`config.mk`:
```
export PLATFORM = asap7
export DESIGN_NAME = paddle_ctrl
export DESIGN_NICKNAME = d
export VERILOG_FILES = /design/src/rtl/pong_pkg.sv /design/src/rtl/btn_debounce.sv /design/src/rtl/paddle_ctrl.sv
export SDC_FILE = /design/constraint.sdc
export NUM_CORES = 1
export LEC_CHECK = 0
export BUFFER_PORTS_ARGS = -buffer_cell BUFx2_ASAP7_75t_R
export CAP_MARGIN = 40
export CORE_MARGIN = 0.75
export CORE_UTILIZATION = 50
export CORNER = WC
export DETAILED_ROUTE_END_ITERATION = 12
export PLACE_DENSITY_LB_ADDON = 0.2
export SLEW_MARGIN = 30
export SYNTH_ARGS = -nofsm -noshare
export SYNTH_HDL_FRONTEND = slang
export SYNTH_SLANG_ARGS = --single-unit
export TNS_END_PERCENT = 10
```
`constraint.sdc`:
```
# times in ps, capacitances in fF
create_clock -name clk -period 725 [get_ports clk]
set_clock_uncertainty 15 [all_clocks]
set_input_delay 181.25 -clock clk [delete_from_list [all_inputs] [get_ports clk]]
set_output_delay 181.25 -clock clk [all_outputs]
set_load 10 [all_outputs]
```
`src/rtl/pong_pkg.sv`:
```
// Shared playfield constants and paddle motion types, also used by the ball block.
// step_pos holds the clamped position arithmetic so every user of a paddle agrees on the limits.
package pong_pkg;

  localparam int SCREEN_H = 480;
  localparam int PAD_HALF = 20;

  localparam logic [9:0] POS_MIN = 10'(PAD_HALF);
  localparam logic [9:0] POS_MAX = 10'(SCREEN_H - 1 - PAD_HALF);

  typedef enum logic [1:0] {
    DIR_IDLE = 2'b00,
    DIR_UP   = 2'b01,
    DIR_DOWN = 2'b10
  } paddle_dir_t;

  function automatic paddle_dir_t dir_from_buttons(input logic up, input logic dn);
    paddle_dir_t dir;
    dir = DIR_IDLE;
    if (up && !dn) dir = DIR_UP;
    else if (dn && !up) dir = DIR_DOWN;
    return dir;
  endfunction

  // 11-bit working width: an upward step below zero shows up as bit 10 set,
  // so the clamp lands exactly on the limit instead of wrapping.
  function automatic logic [9:0] step_pos(input logic [9:0] pos,
                                          input paddle_dir_t dir,
                                          input logic [1:0] step);
    logic [10:0] ext;
    logic [10:0] sum;
    ext = {1'b0, pos};
    sum = ext;
    case (dir)
      DIR_UP: begin
        sum = ext - {9'd0, step};
        if (sum[10] || (sum < {1'b0, POS_MIN})) sum = {1'b0, POS_MIN};
      end
      DIR_DOWN: begin
        sum = ext + {9'd0, step};
        if (sum > {1'b0, POS_MAX}) sum = {1'b0, POS_MAX};
      end
      default: sum = ext;
    endcase
    return sum[9:0];
  endfunction

endpackage

```
`src/rtl/btn_debounce.sv`:
```
// Two-flop synchroniser plus debounce counter for one raw active-low button.
// level is active-high and only changes after DEB_CYCLES consecutive differing samples.
module btn_debounce #(
  parameter int DEB_CYCLES = 1_000_000
) (
  input  logic clk,
  input  logic reset_n,
  input  logic btn_n,
  output logic level
);

  localparam int CW = $clog2(DEB_CYCLES + 1);
  localparam logic [CW-1:0] CNT_LAST = CW'(DEB_CYCLES - 1);

  logic          sync1_q, sync1_d;
  logic          sync2_q, sync2_d;
  logic          level_q, level_d;
  logic [CW-1:0] cnt_q, cnt_d;
  logic          pressed;

  assign pressed = ~sync2_q;
  assign level   = level_q;

  always_comb begin
    sync1_d = btn_n;
    sync2_d = sync1_q;
    level_d = level_q;
    cnt_d   = cnt_q;
    // Any sample agreeing with the current level restarts the stability window.
    if (pressed == level_q) begin
      cnt_d = '0;
    end else if (cnt_q == CNT_LAST) begin
      level_d = pressed;
      cnt_d   = '0;
    end else begin
      cnt_d = cnt_q + CW'(1);
    end
  end

  always_ff @(posedge clk or negedge reset_n) begin
    if (!reset_n) begin
      sync1_q <= 1'b1;
      sync2_q <= 1'b1;
      level_q <= 1'b0;
      cnt_q   <= '0;
    end else begin
      sync1_q <= sync1_d;
      sync2_q <= sync2_d;
      level_q <= level_d;
      cnt_q   <= cnt_d;
    end
  end

endmodule

```
`src/rtl/paddle_ctrl.sv`:
```
// Paddle controller: debounced buttons drive an IDLE/UP/DOWN FSM that moves the paddle
// centre once per prescaler tick, with clamping at the playfield edges and hold acceleration.
module paddle_ctrl
  import pong_pkg::*;
#(
  parameter int TICK_BITS   = 17,
  parameter int DEB_CYCLES  = 1_000_000,
  parameter int RESET_POS   = 240,
  parameter int ACCEL_TICKS = 32
) (
  input  logic       clk,
  input  logic       reset_n,
  input  logic       btn_up_n,
  input  logic       btn_down_n,
  output logic [9:0] paddle_pos,
  output logic [1:0] paddle_dir
);

  localparam int HW = $clog2(ACCEL_TICKS + 1);
  localparam logic [HW-1:0] ACCEL_LIM = HW'(ACCEL_TICKS);

  logic up;
  logic dn;

  btn_debounce #(.DEB_CYCLES(DEB_CYCLES)) u_up (
    .clk     (clk),
    .reset_n (reset_n),
    .btn_n   (btn_up_n),
    .level   (up)
  );

  btn_debounce #(.DEB_CYCLES(DEB_CYCLES)) u_dn (
    .clk     (clk),
    .reset_n (reset_n),
    .btn_n   (btn_down_n),
    .level   (dn)
  );

  logic [TICK_BITS-1:0] tick_cnt_q, tick_cnt_d;
  logic                 tick;
  paddle_dir_t          state_q, state_d;
  logic [HW-1:0]        hold_q, hold_d;
  logic [9:0]           pos_q, pos_d;
  logic [1:0]           step;

  assign tick = &tick_cnt_q;
  assign step = (hold_q >= ACCEL_LIM) ? 2'd2 : 2'd1;

  always_comb begin
    tick_cnt_d = tick_cnt_q + TICK_BITS'(1);
    state_d    = dir_from_buttons(up, dn);
    hold_d     = hold_q;
    // A state change wins over a coincident tick: the counter restarts rather than counting.
    if ((state_d != state_q) || (state_q == DIR_IDLE)) begin
      hold_d = '0;
    end else if (tick && (hold_q != ACCEL_LIM)) begin
      hold_d = hold_q + HW'(1);
    end
    // The move uses the registered state, so a same-clock change only affects later ticks.
    pos_d = pos_q;
    if (tick) pos_d = step_pos(pos_q, state_q, step);
  end

  always_ff @(posedge clk or negedge reset_n) begin
    if (!reset_n) begin
      tick_cnt_q <= '0;
      state_q    <= DIR_IDLE;
      hold_q     <= '0;
      pos_q      <= 10'(RESET_POS);
    end else begin
      tick_cnt_q <= tick_cnt_d;
      state_q    <= state_d;
      hold_q     <= hold_d;
      pos_q      <= pos_d;
    end
  end

  assign paddle_pos = pos_q;
  assign paddle_dir = state_q;

  ap_dir_legal : assert property (@(posedge clk) disable iff (!reset_n)
    state_q != 2'b11);

  ap_pos_in_field : assert property (@(posedge clk) disable iff (!reset_n)
    (pos_q >= POS_MIN) && (pos_q <= POS_MAX));

endmodule

```
# [After elaboration in Yosys (flattened, before gate mapping)]
# Index checks and enable logic that the tools add are counted.
[totals] reg_bits=81 input_bits=4 out_inout_bits=12 elab_cells=59
[classes] addsub=6 order_cmp=3 n_eq_ne=8 muxes=12 reduce_logical=14 n_bitwise=4
[ops] cell="$mux W20" count=4
[ops] cell="$add A20 B1 Y20 const B" count=2
[ops] cell="$eq A20 B20 Y1 const B" count=2
[ops] cell="$mux W10" count=2
[ops] cell="$pmux W10 S2" count=1
[ops] cell="$reduce_and A18 Y1" count=1
[ops] cell="$add A17 B1 Y17 const B" count=1
[ops] cell="$reduce_and A17 Y1" count=1
[ops] cell="$mux W6" count=2
[ops] cell="$add A10 B2 Y11" count=1
[ops] cell="$gt A11 B9 Y1 const B" count=1
[ops] cell="$lt A11 B5 Y1 const B" count=1
[ops] cell="$sub A10 B2 Y11" count=1
[ops] cell="$add A6 B1 Y6 const B" count=1
[ops] cell="$ge A6 B6 Y1 const B" count=1
[ops] cell="$mux W2" count=3
[ops] cell="$ne A6 B6 Y1 const B" count=1
[ops] cell="$not A1 Y1" count=4
[ops] cell="$reduce_and A2 Y1" count=2
[ops] cell="$reduce_bool A2 Y1" count=2
[ops] cell="$logic_and A1 B1 Y1" count=3
[ops] cell="$eq A1 B1 Y1" count=2
[ops] cell="$eq A2 B1 Y1 const B" count=1
[ops] cell="$eq A2 B2 Y1 const B" count=1
[ops] cell="other kinds (4)" count=6

# [Longest topological paths before layout]
# Gate-level depths: netlist (run 1).
[depth] depth_word=7 ltp_mapped=9 depth_no_buf=6

# [Cells and area by module]
# A second synthesis (run 1) with hierarchy kept.
[hier_totals] hier_cells=440 hier_area_um2=66.354
[modules_own_cells] module="btn_debounce" instances=2 cells_each=107 seq_area_each_um2=8.719 area_per_inst_um2=17.102
[modules_own_cells] module="paddle_ctrl" instances=1 cells_each=226 seq_area_each_um2=13.268 area_per_inst_um2=32.149

# [Worst setup path after synthesis (run 1)]
# Ideal clock, no wire load.
[synth_timing] path_kind="register -> register" from="register u_up.cnt_q[0]" to="register u_up.cnt_q[19]" arrival_time_ps=541.6 setup_ps=33.9 t_required_ps=676.1 period_less_slack_ps=590.5 setup_slack_ps=134.5 path_stages_with_launch=7 n_path_buf=0 cell_sequence="DFFASRHQNx1 OR5x1 OR5x1 OR5x1 OR4x1 XOR2x2 AND2x2"
[synth_via] elab_chain_cells=3 word_cells_on_any_way=4 classes_between="add/sub (1); eq/ne (1); mux (2)"
[synth_lines] item="start, declared" line="btn_debounce.sv:18" rtl="logic [CW-1:0] cnt_q, cnt_d;"
[synth_lines] item="start signal, assigned" line="btn_debounce.sv:50" rtl="cnt_q <= cnt_d;"
[synth_lines] item="$add A20 B1 Y20 / $eq A20 B20 Y1 (equally long branches)" line="btn_debounce.sv:36, btn_debounce.sv:32"
[synth_lines] item="$mux W20 (*)" line="btn_debounce.sv:32" rtl="end else if (cnt_q == CNT_LAST) begin"
[synth_lines] item="$mux W20 (*)" line="btn_debounce.sv:30" rtl="if (pressed == level_q) begin"
[synth_lines] item="net u_up.cnt_d[19]" line="btn_debounce.sv:18"
# Mark *: on every way through the listed nets, which the timed path passes. The rest lies on a longest branch.
# A chain may end at the register's enable or synchronous reset.

# [Final worst setup path (run 1)]
# Ends and elaborated chain as after synthesis.

==> results of run 1 <==
==> metrics by stage <==
step | total power [mW] | worst slack (ps)
floorplan | 0.0683 | 134
global placement | 0.0711 | 120
detailed placement | 0.0711 | 113
CTS | 0.137 | 108
global route | 0.142 | 92.8
finish | 0.136 | 107
==> cell usage after synthesis <==
cell                     number
XOR2x2_ASAP7_75t_R           19
OA211x2_ASAP7_75t_R           6
XNOR2x2_ASAP7_75t_R           9
AO211x2_ASAP7_75t_R           1
OR3x1_ASAP7_75t_R            31
BUFx2_ASAP7_75t_R            10
AO31x2_ASAP7_75t_R            1
NOR3x1_ASAP7_75t_R            2
INVx1_ASAP7_75t_R            32
AOI21x1_ASAP7_75t_R           2
AO22x1_ASAP7_75t_R            3
OA31x2_ASAP7_75t_R            2
AO21x1_ASAP7_75t_R           15
AND2x2_ASAP7_75t_R           26
OR4x1_ASAP7_75t_R             8
NAND2x1_ASAP7_75t_R          35
AOI211x1_ASAP7_75t_R          1
OAI21x1_ASAP7_75t_R          17
OR2x2_ASAP7_75t_R            20
OR5x1_ASAP7_75t_R             8
OA21x2_ASAP7_75t_R           18
AND4x1_ASAP7_75t_R           11
NOR2x1_ASAP7_75t_R            6
AO32x1_ASAP7_75t_R            1
TIEHIx1_ASAP7_75t_R           1
AND3x1_ASAP7_75t_R           39
AOI22x1_ASAP7_75t_R           1
DFFASRHQNx1_ASAP7_75t_R      81
==> area by class of cell <==
class                   instances  area [um2]
clock buffers                  15        1.69
clock inverters                 1      0.0875
fillers                       647        52.3
inverters                      32        1.40
multi-input cells             282        29.2
flip-flops and latches         81        30.7
well taps                      82        2.39
tie cells                      81        3.54
repair buffers                 19        1.85
==> layer usage <==
layer	part of all wire (%)	routed length, um	GRT usage, %
M5	2.6	25	3.01
M7	0	0	0
M6	0	0	0
M2	42	402	19.2
M4	6.3	60	1.61
M3	49	464	14.3
==> cells by family (layout without fill, tap and decap cells) <==
| family | Yosys count | after routing | share of synthesized area (%) |
|---|---|---|---|
| DFF | 81 | 81 | 49.4 |
| AOI/OAI and AO/OA | 68 | 68 | 12.6 |
| xor gates and xnor gates | 28 | 28 | 7.23 |
| other | 1 | 81 | 0.0704 |
| and+or+nand+nor | 186 | 186 | 27.3 |
| buffers and inverters | 42 | 67 | 3.43 |
==> report_power, final <==
group / switching (mW) / internal (mW)
Clock: 0.0333 / 0.0328
Sequential: 0.000930 / 0.0602
Combinational: 0.00581 / 0.00243
==> path summary, 6_finish.rpt <==
path / to / from / slack [ps]
min in group asynchronous: u_up.cnt_q[9]$_DFF_PN0_ / reset_n / 60
worst max-delay path: u_up.cnt_q[19]$_DFF_PN0_ / u_up.cnt_q[0]$_DFF_PN0_ / 107
max in group asynchronous: u_up.sync1_q$_DFF_PN1_ / reset_n / 514
worst max register to register: u_up.cnt_q[19]$_DFF_PN0_ / u_up.cnt_q[0]$_DFF_PN0_ / 107
worst min-delay path: u_dn.sync2_q$_DFF_PN1_ / u_dn.sync1_q$_DFF_PN1_ / 53
worst min register to register: u_dn.sync2_q$_DFF_PN1_ / u_dn.sync1_q$_DFF_PN1_ / 53
==> registers in the layout (all words and copies together), names as in the netlist, 2 cells and up <==
name        count
paddle_dir      2
hold_q          6
paddle_pos     10
u_dn.cnt_q     20
u_up.cnt_q     20
tick_cnt_q     17
==> impl_summary.txt, run 1 <==
----------------------------------------------------
[Yosys]
  Number of synthesized register bits ... 81
  Synth warn ... 1
  Library cells used by synthesis ... 28
  Synth Cell Area ... 62.1 um2
  Mean instance size in the synthesized netlist ... 0.153 um2
  Proportion of netlist area held by the largest area contributor ... approximately half
  Yosys top cell by area ... DFFASRHQNx1_ASAP7_75t_R
  Gate count of the mapped netlist ... ~400
  Cell types occupying the most area after synthesis ... DFFASRHQNx1_ASAP7_75t_R 49%, AND3x1_ASAP7_75t_R 5.5%, NAND2x1_ASAP7_75t_R 4.9%, XOR2x2_ASAP7_75t_R 4.9%, OR3x1_ASAP7_75t_R 4.4%
  Proportion of synthesized chip area in sequential cells ... about half

[Routing]
  Router iterations before antenna repair ... 3
  Average via count per standard cell ... 6.74
  Violation count after the first detailed-route iteration ... between 60 and 70
  Routed via count ... between 3,000 and 4,000
  Post-detailed-route wirelength per cell ... about 1.6 um
  Routed Wire Length ... 953 um
  Number of antenna-violating nets in the routed design ... 0
  DRC viols ... 0

[Place]
  IO buf count ... 15
  Instance area at placement ... 68.6 um2
  Routability Congestion ... 0.579
  Detailed placer's ending HPWL ... about 670 um
  Inst Count DP ... 575

[Timing]
  Final period util ... 85.2%
  Hold violation count in the final report ... 0
  F_max ... 1620 MHz
  Final-layout worst hold slack ... roughly 53 ps
  Total negative slack ... 0 ps
  Count of final max-slew check failures ... 0
  Setup-failing EPs final ... 0
  Headroom to the max-slew limit ... 47.4%
  Time the final worst path needs with I/O delays and setup ... 618 ps
  Setup repair after global routing missed its margin ... false
  Slew at the pin closest to its max-slew limit ... 168 ps

[Layout]
  Final instance area ... 70.9 um2
  Non-filler instance count after layout ... 593
  Commonest cells after routing, fill and taps aside ... 81 x DFFASRHQNx1_ASAP7_75t_R, 81 x TIEHIx1_ASAP7_75t_R, 39 x AND3x1_ASAP7_75t_R
  # nets final ... 510
  Share of post-route cells with drive strength above 1 ... 26.8%
  Core Util, Final ... 57.6%
  Ant. Diodes ... 0
  Growth of design area from synthesis to finish ... 14.2%

[Clocking]
  Post-CTS Setup Inserts ... 0
  Number of hold-repair buffers added at the cts stage ... 0
  Maximum level of the CTS H-tree ... 3
  Number of instances resized during post-cts repair ... 0
  Clock slew at reported path FFs ... about 34 ps
  Later-pin clock latency in the skew report ... around 93 ps
  Worst-case clock buffer depth ... 2
  Clock tree from TritonCTS ... built
  Master cell of the clock root buffer ... BUFx4_ASAP7_75t_R
  Clk sink count ... 81
  TritonCTS buffer count ... 9

[Worst setup path]
  Critical path endpoint category ... flip-flop
  Critical path class ... flip-flop to flip-flop
  Slowest stage cell on the critical path ... DFFASRHQNx1_ASAP7_75t_R
  Cells along the critical path ... OR5x1, OR5x1, OR5x1, OR4x1, XOR2x2, AND2x2
  Crit Path Max Fanout ... 6
  Arrival time worst endpoint ... around 670 ps
  Most common cell on crit path ... OR5x1_ASAP7_75t_R
  CP max stage delay ... roughly 120 ps
  CP startpoint kind ... flip-flop
  Total number of cells along the worst setup path ... 6
  Critical path buffers and inverters ... 0
  CP delay by family, top ... simple AND/OR/NAND/NOR gates
  CP required ... slightly below 800 ps
  Worst r2r path cells ... 6

[Die]
  Total number of placement rows ... 41
  Initial standard-cell utilization of the core ... 50.4%
  Die Width ... 12.6 um
  Y dimension of the die ... 12.6 um
  Die area ... between 150 and 200 um2
  Core footprint ... 123 um2
  Top Ports ... 16

[Global routing]
  Total global-route track usage ... 7.69%
  Via count of the first global-routing pass ... roughly 3,700
  Pin count of the biggest net entering global routing ... 43
  First-pass GRT wire length ... approximately 1600 um
  Total overflow reported by the global router ... 0

[Worst hold path]
  Min-delay worst type ... flip-flop to flip-flop
  Count of cells along the worst hold path ... 1

[Power and ir drop]
  Leak ... 762 nW
  Peak supply drop ... between 0.001 and 0.0015 V
  Pwr Density ... 1920 nW/um2

[Run status]
  Outcome ... finished clean

[Job]
  Maxcap violations ... 0

----------------------------------------------------
Power figures use the tool's default switching activity.
==> inputs of run 2 (changes only) <==
Settings changed: ABC_AREA set to 1.
==> run 2 against run 1 <==
Combinational power increased by 5.4%. Total power decreased by 1.8%. Hold slack improved by 0.11 ps. Via count increased by 7.8%. Global-route usage about the same. Critical path depth increased by 2. Die area increased by 12%. Clock power decreased by 3.8%. Sequential share of layout area decreased by 4.6 points. Flip-flop and latch count unchanged. Largest power group unchanged.
==> impl_summary.txt, run 2 <==
----------------------------------------------------
[Run status]
  Outcome ... finished clean

[Global routing]
  Via count of the first global-routing pass ... 4,127 (+12%)
  Total global-route track usage ... 7.68% (-0.013 points)
  Pin count of the biggest net entering global routing ... 59 (+37%)
  First-pass GRT wire length ... 1810 um (+11%)
  Total overflow reported by the global router ... 0 (unchanged)

[Place]
  Inst Count DP ... 677 (+18%)
  Routability Congestion ... 0.514 (-11%)
  Instance area at placement ... 77.1 um2 (+12%)
  IO buf count ... 15 (unchanged)
  Worst setup timing slack at the placement stage ... 168 ps (+55.3 ps)
  Detailed placer's ending HPWL ... 771 um (+15%)

[Yosys]
  Number of synthesized register bits ... 81 (unchanged)
  Synth top cells by count ... 81 x DFFASRHQNx1_ASAP7_75t_R, 64 x INVx1_ASAP7_75t_R, 62 x NAND2x1_ASAP7_75t_R, 61 x NOR2x1_ASAP7_75t_R, 34 x AND3x1_ASAP7_75t_R
  Share of flip-flops with an asynchronous set or reset after synthesis ... 100% (unchanged)
  Gate count of the mapped netlist ... 501 (+23%)
  Cell types occupying the most area after synthesis ... DFFASRHQNx1_ASAP7_75t_R 44%, NAND2x1_ASAP7_75t_R 7.7%, NOR2x1_ASAP7_75t_R 7.6%, OAI21x1_ASAP7_75t_R 5.3%, XOR2x2_ASAP7_75t_R 4.5%
  Cell with the most instances after synthesis ... DFFASRHQNx1_ASAP7_75t_R
  Synth warn ... 1 (unchanged)
  Synth Cell Area ... 70.6 um2 (+14%)
  Proportion of netlist area held by the largest area contributor ... 43.5% (-5.9 points)
  Proportion of synthesized chip area in sequential cells ... 43.5% (-5.9 points)
  Mean instance size in the synthesized netlist ... 0.141 um2 (-7.9%)
  Library cells used by synthesis ... 37 (+32%)
  Yosys top cell by area ... DFFASRHQNx1_ASAP7_75t_R
  Top FF cell, synth ... DFFASRHQNx1_ASAP7_75t_R

[Worst setup path]
  Arrival time worst endpoint ... 609 ps (-60 ps)
  Slowest stage cell on the critical path ... DFFASRHQNx1_ASAP7_75t_R
  Most common cell on crit path ... NAND3x2_ASAP7_75t_R
  R2R setup slack ... 167 ps (+60 ps)
  Worst reg2reg endpoint ... paddle_pos[4]$_DFFE_PN1P_
  Crit Path Max Fanout ... 11 (+5)
  Worst r2r path cells ... 8 (+2)
  Critical path buffers and inverters ... 0 (unchanged)
  CP required ... 776 ps (about the same)
  Cells along the critical path ... NOR2x2, NAND3x2, NOR3x2, NAND3x2, NOR3x1, NAND2x1, NOR2x1, AOI21x1
  Critical path class ... flip-flop to flip-flop
  CP delay by family, top ... simple AND/OR/NAND/NOR gates
  Critical path endpoint category ... flip-flop
  CP max stage delay ... 116 ps (-3 ps)
  CP startpoint kind ... flip-flop
  Worst reg2reg startpoint ... tick_cnt_q[0]$_DFF_PN0_

[Layout]
  Ant. Diodes ... 0 (unchanged)
  Largest registers ... u_dn.cnt_q x20, u_up.cnt_q x20, tick_cnt_q x17
  Non-filler instance count after layout ... 695 (+17%)
  Filler Cells Inserted ... 722 (+12%)
  # nets final ... 608 (+19%)
  Share of post-route cells with drive strength above 1 ... 20.9% (-6.0 points)
  Growth of design area from synthesis to finish ... 12.5%
  Final instance area ... 79.4 um2 (+12%)
  Commonest cells after routing, fill and taps aside ... 81 x DFFASRHQNx1_ASAP7_75t_R, 81 x TIEHIx1_ASAP7_75t_R, 64 x INVx1_ASAP7_75t_R

[Timing]
  Headroom to the max-slew limit ... 39.5% (-7.9 points)
  Post-layout worst setup margin ... 167 ps (+60.1 ps)
  Total negative slack ... 0 ps (unchanged)
  Slew at the pin closest to its max-slew limit ... 193 ps (+25.2 ps)
  Final period util ... 77.0% (-8.3 points)
  Setup repair after global routing missed its margin ... false
  F_max ... 1790 MHz (+11%)
  Setup-failing EPs final ... 0 (unchanged)
  Time the final worst path needs with I/O delays and setup ... 558 ps (-60.1 ps)
  Hold violation count in the final report ... 0 (unchanged)
  Count of final max-slew check failures ... 0 (unchanged)

[Routing]
  Routed via count ... 4,309 (+7.8%)
  Router iterations before antenna repair ... 2 (-1)
  Average via count per standard cell ... 6.20 (-8.0%)
  Post-detailed-route wirelength per cell ... 1.47 um (-8.3%)
  Routed Wire Length ... 1020 um (+7.5%)
  Number of antenna-violating nets in the routed design ... 0 (unchanged)
  DRC viols ... 0 (unchanged)
  Violation count after the first detailed-route iteration ... 45 (-33%)

[Clocking]
  Later-pin clock latency in the skew report ... 96 ps (+3 ps)
  TritonCTS buffer count ... 9 (unchanged)
  Clock slew at reported path FFs ... 41 ps (+7 ps)
  Master cell of the clock root buffer ... BUFx4_ASAP7_75t_R
  Clock tree from TritonCTS ... built
  Clk sink count ... 81 (unchanged)
  Number of instances resized during post-cts repair ... 0 (unchanged)
  Worst-case clock buffer depth ... 2 (unchanged)
  Post-CTS Setup Inserts ... 0 (unchanged)
  Maximum level of the CTS H-tree ... 3 (unchanged)
  Number of hold-repair buffers added at the cts stage ... 0 (unchanged)

[Die]
  Initial standard-cell utilization of the core ... 51.4% (+0.96 points)
  Die Width ... 13.4 um (+5.8%)
  Y dimension of the die ... 13.4 um (+5.8%)
  Die area ... 179 um2 (+12%)
  Top Ports ... 16 (unchanged)
  Core footprint ... 137 um2 (+11%)
  Total number of placement rows ... 43 (+4.9%)

[Power and ir drop]
  Peak supply drop ... 0.00103 V (-1.0%)
  Leak ... 832 nW (+9.2%)
  Pwr Density ... 1690 nW/um2 (-12%)
  Total power of the final layout ... 0.134 mW (-1.8%)

[Worst hold path]
  End point of the worst hold path ... u_dn.sync2_q$_DFF_PN1_
  Min-delay worst type ... flip-flop to flip-flop
  Count of cells along the worst hold path ... 1 (unchanged)
  Worst Min Path Start ... u_dn.sync1_q$_DFF_PN1_

[Job]
  Maxcap violations ... 0 (unchanged)

----------------------------------------------------
## run 2: cell types whose count changed in the layout (fill, tap and decap cells not counted), sizes merged, moves of 7 or more
cell	change
NAND3	+12
NOR2	+59
OR3	-22
OAI21	+15
NAND2	+29
AOI21	+20
OR2	-18
INV	+46
OR5	-7
## run 2: cell type report
| type | instances | area [um2] | share of cell area (%) |
|---|---|---|---|
| Clock buffer | 11 | 1.20 | 1.51 |
| Clock inverter | 5 | 0.467 | 0.588 |
| Inverter | 74 | 3.46 | 4.35 |
| Multi-Input combinational cell | 338 | 35.6 | 44.9 |
| Sequential cell | 81 | 30.7 | 38.7 |
| Tap cell | 86 | 2.51 | 3.16 |
| Tie cell | 81 | 3.54 | 4.46 |
| Timing Repair Buffer | 19 | 1.84 | 2.31 |
## run 2: routing by layer
| layer | vias up | GRT usage, % | routed length, um |
|---|---|---|---|
| M1 | 1711 | - | - |
| M2 | 2446 | 18.3 | 434 |
| M3 | 134 | 15.2 | 514 |
| M4 | 18 | 1.59 | 54 |
| M5 | 0 | 2.61 | 21 |
| M6 | 0 | 0 | 0 |
| M7 | - | 0 | 0 |
## run 2: kinds of logic after synthesis
group                     after synthesis  synth area share, %
buffers and inverters                  81                 5.89
DFF                                    81                 43.5
AOI/OAI and AO/OA                      84                 13.1
and+or+nand+nor                       231                 32.2
xor gates and xnor gates               23                 5.25
other                                   1               0.0620
## run 2: how the worst max path moves through the flow
stage	from	to	slack, ps	cells after the start
floorplan	paddle_pos[0]$_DFFE_PN0P_	paddle_pos[7]$_DFFE_PN1P_	208	10
global route	tick_cnt_q[0]$_DFF_PN0_	paddle_pos[2]$_DFFE_PN0P_	136	8
finish	tick_cnt_q[0]$_DFF_PN0_	paddle_pos[4]$_DFFE_PN1P_	167	8
CTS	tick_cnt_q[0]$_DFF_PN0_	paddle_pos[2]$_DFFE_PN0P_	161	8
detailed placement	tick_cnt_q[0]$_DFF_PN0_	paddle_pos[2]$_DFFE_PN0P_	168	8
global placement	tick_cnt_q[0]$_DFF_PN0_	paddle_pos[4]$_DFFE_PN1P_	179	8
## run 2: through the flow
step | util, % | hold WS, ps
floorplan | - | 52.2
global placement | 56.2 | 54.9
detailed placement | 56.2 | 54.1
CTS | 57.4 | 53.4
global route | 57.8 | 55.5
finish | 57.8 | 53.3
## run 2: report_power, final
part           leakage (nW)  switching [mW]  internal (mW)
Sequential              154        0.000608         0.0599
Clock                  27.8          0.0376         0.0262
Combinational           651         0.00641        0.00224
Total                   832          0.0446         0.0883
==> inputs of run 3 (changes only) <==
Clock period 725 ps to 565 ps, I/O delays scaled along.
==> run 3 against run 2 <==
Clock power increased by 36%. Die area unchanged. Non-clock buffer count grew 2. Sequential share of layout area fell by 0.21 points. Highest routed layer unchanged. Final cell count rose by 0.29%. Design area rose by 0.53%. Flip-flop and latch count unchanged.
==> impl_summary.txt, run 3 (same netlist as run 2, synthesis figures left out) <==
----------------------------------------------------
[Clocking]
  Master cell of the clock root buffer ... BUFx4_ASAP7_75t_R
  Maximum level of the CTS H-tree ... 3 (unchanged)
  Clock slew at reported path FFs ... 39 ps (-2 ps)
  Post-CTS Setup Inserts ... 0 (unchanged)
  Later-pin clock latency in the skew report ... 96 ps (about the same)
  Number of hold-repair buffers added at the cts stage ... 0 (unchanged)
  TritonCTS buffer count ... 9 (unchanged)
  Clk sink count ... 81 (unchanged)
  Number of instances resized during post-cts repair ... 0 (unchanged)
  Clock tree from TritonCTS ... built
  Worst-case clock buffer depth ... 2 (unchanged)

[Timing]
  F_max ... 1870 MHz (+4.2%)
  Hold violation count in the final report ... 0 (unchanged)
  Setup-failing EPs final ... 0 (unchanged)
  Headroom to the max-slew limit ... 51.0% (+11 points)
  Total negative slack ... 0 ps (unchanged)
  Time the final worst path needs with I/O delays and setup ... 535 ps (-22.4 ps)
  Slew at the pin closest to its max-slew limit ... 157 ps (-36.7 ps)
  Final-layout worst hold slack ... 27.4 ps (-26.0 ps)
  Count of final max-slew check failures ... 0 (unchanged)
  Setup repair after global routing missed its margin ... false
  Post-layout worst setup margin ... 29.5 ps (-138 ps)
  Final period util ... 94.8% (+18 points)

[Worst hold path]
  Worst Min Path Start ... btn_down_n
  Count of cells along the worst hold path ... 1 (unchanged)
  Min-delay worst type ... primary input to flip-flop
  End point of the worst hold path ... u_dn.sync1_q$_DFF_PN1_

[Die]
  Core footprint ... 137 um2 (unchanged)
  Y dimension of the die ... 13.4 um (unchanged)
  Die area ... 179 um2 (unchanged)
  Top Ports ... 16 (unchanged)
  Initial standard-cell utilization of the core ... 51.4% (unchanged)
  Die Width ... 13.4 um (unchanged)
  Total number of placement rows ... 43 (unchanged)

[Routing]
  Sum of routed wire segments on M2 ... 439 um (+1.2%)
  Router iterations before antenna repair ... 2 (unchanged)
  Violation count after the first detailed-route iteration ... 64 (+42%)
  Number of antenna-violating nets in the routed design ... 0 (unchanged)
  Post-detailed-route wirelength per cell ... 1.52 um (+3.4%)
  Routed Wire Length ... 1060 um (+3.7%)
  DRC viols ... 0 (unchanged)
  Amount of wire on M3 after detailed routing ... 543 um (+5.6%)
  Routed via count ... 4,303 (-0.14%)
  Routed wire length on M4 ... 61 um (+13%)
  Uppermost signal routing layer after detailed routing ... M5
  Average via count per standard cell ... 6.17 (-0.43%)

[Layout]
  Core Util, Final ... 58.1% (+0.31 points)
  Final instance area ... 79.8 um2 (+0.53%)
  Non-filler instance count after layout ... 697 (+0.29%)
  Share of post-route cells with drive strength above 1 ... 21.1% (+0.26 points)
  # nets final ... 610 (+0.33%)
  Ant. Diodes ... 0 (unchanged)
  Growth of design area from synthesis to finish ... 13.1%
  Commonest cells after routing, fill and taps aside ... 81 x DFFASRHQNx1_ASAP7_75t_R, 81 x TIEHIx1_ASAP7_75t_R, 64 x INVx1_ASAP7_75t_R
  Largest registers ... u_dn.cnt_q x20, u_up.cnt_q x20, tick_cnt_q x17

[Worst setup path]
  CP required ... 616 ps (-160 ps)
  Worst reg2reg startpoint ... paddle_pos[2]$_DFFE_PN0P_
  Critical path endpoint category ... flip-flop
  Arrival time worst endpoint ... 586 ps (-22 ps)
  Crit Path Max Fanout ... 6 (-5)
  R2R setup slack ... 30 ps (-138 ps)
  Critical path class ... flip-flop to flip-flop
  Worst r2r path cells ... 9 (+1)
  CP startpoint kind ... flip-flop
  Worst setup startpoint ... paddle_pos[2]$_DFFE_PN0P_
  Worst reg2reg endpoint ... paddle_pos[0]$_DFFE_PN0P_

[Power and ir drop]
  Pwr Density ... 2210 nW/um2 (+31%)
  Total power of the final layout ... 0.176 mW (+32%)
  Peak supply drop ... 0.00117 V (+14%)
  Leak ... 836 nW (+0.48%)

[Place]
  Inst Count DP ... 681 (+0.59%)
  IO buf count ... 15 (unchanged)
  Worst setup timing slack at the placement stage ... 32.3 ps (-136 ps)
  Detailed placer's ending HPWL ... 810 um (+5.2%)
  Instance area at placement ... 77.8 um2 (+0.83%)
  Routability Congestion ... 0.540 (+5.1%)

[Global routing]
  Via count of the first global-routing pass ... 4,002 (-3.0%)
  Pin count of the biggest net entering global routing ... 24 (-59%)
  Total global-route track usage ... 7.78% (+0.099 points)
  First-pass GRT wire length ... 1800 um (-0.17%)
  Total overflow reported by the global router ... 0 (unchanged)

[Job]
  Maxcap violations ... 0 (unchanged)

[Run status]
  Outcome ... finished clean

----------------------------------------------------
-- run 3: cell types whose count changed in the layout (fill, tap and decap cells not counted), sizes merged --
cell     delta
BUF         +3
INV         -2
CKINVDC     +1
-- run 3: final cells by class --
| cell class | instances | area [um2] |
|---|---|---|
| fill | 713 | 57.5 |
| multi-input combinational | 338 | 35.6 |
| sequential | 81 | 30.7 |
| tie | 81 | 3.54 |
| inverter | 74 | 3.46 |
| tap | 86 | 2.51 |
| timing repair buffer | 21 | 1.92 |
| clock buffer | 12 | 1.40 |
| clock inverter | 4 | 0.598 |
-- run 3: power by group --
part           switching [mW]  leakage, nW  total [mW]  internal (mW)
combinational         0.00826          652      0.0117        0.00283
clock                  0.0477         30.8      0.0865         0.0388
sequential           0.000771          154      0.0778         0.0769
-- run 3: worst max-delay path, stage by stage (launching register included) --
cell and delay [ps]:
DFFASRHQNx1_ASAP7_75t_R 137, NAND2x1_ASAP7_75t_R 64, NOR2x1_ASAP7_75t_R 53, NAND2x1_ASAP7_75t_R 57
NOR2x1_ASAP7_75t_R 33, AOI21x1_ASAP7_75t_R 29, NOR2x1_ASAP7_75t_R 30, AOI21x1_ASAP7_75t_R 40
OAI21x1_ASAP7_75t_R 24, AOI21x1_ASAP7_75t_R 22
-- run 3: layer usage --
metal  vias to the layer above  track usage [%]
M7                           -                0
M6                           0                0
M5                           0             2.21
M4                          20             2.35
M3                         121             15.5
M2                        2446             18.1
M1                        1716                -
-- run 3: worst max-delay path by stage --
| stage | to | slack, ps | cells past startpoint |
|---|---|---|---|
| floorplan | paddle_pos[7]$_DFFE_PN1P_ | 48 | 10 |
| global placement | paddle_pos[0]$_DFFE_PN0P_ | 39 | 9 |
| detailed placement | paddle_pos[0]$_DFFE_PN0P_ | 32 | 9 |
| CTS | paddle_pos[0]$_DFFE_PN0P_ | 31 | 9 |
| global route | paddle_pos[2]$_DFFE_PN0P_ | 6 | 9 |
| finish | paddle_pos[0]$_DFFE_PN0P_ | 30 | 9 |
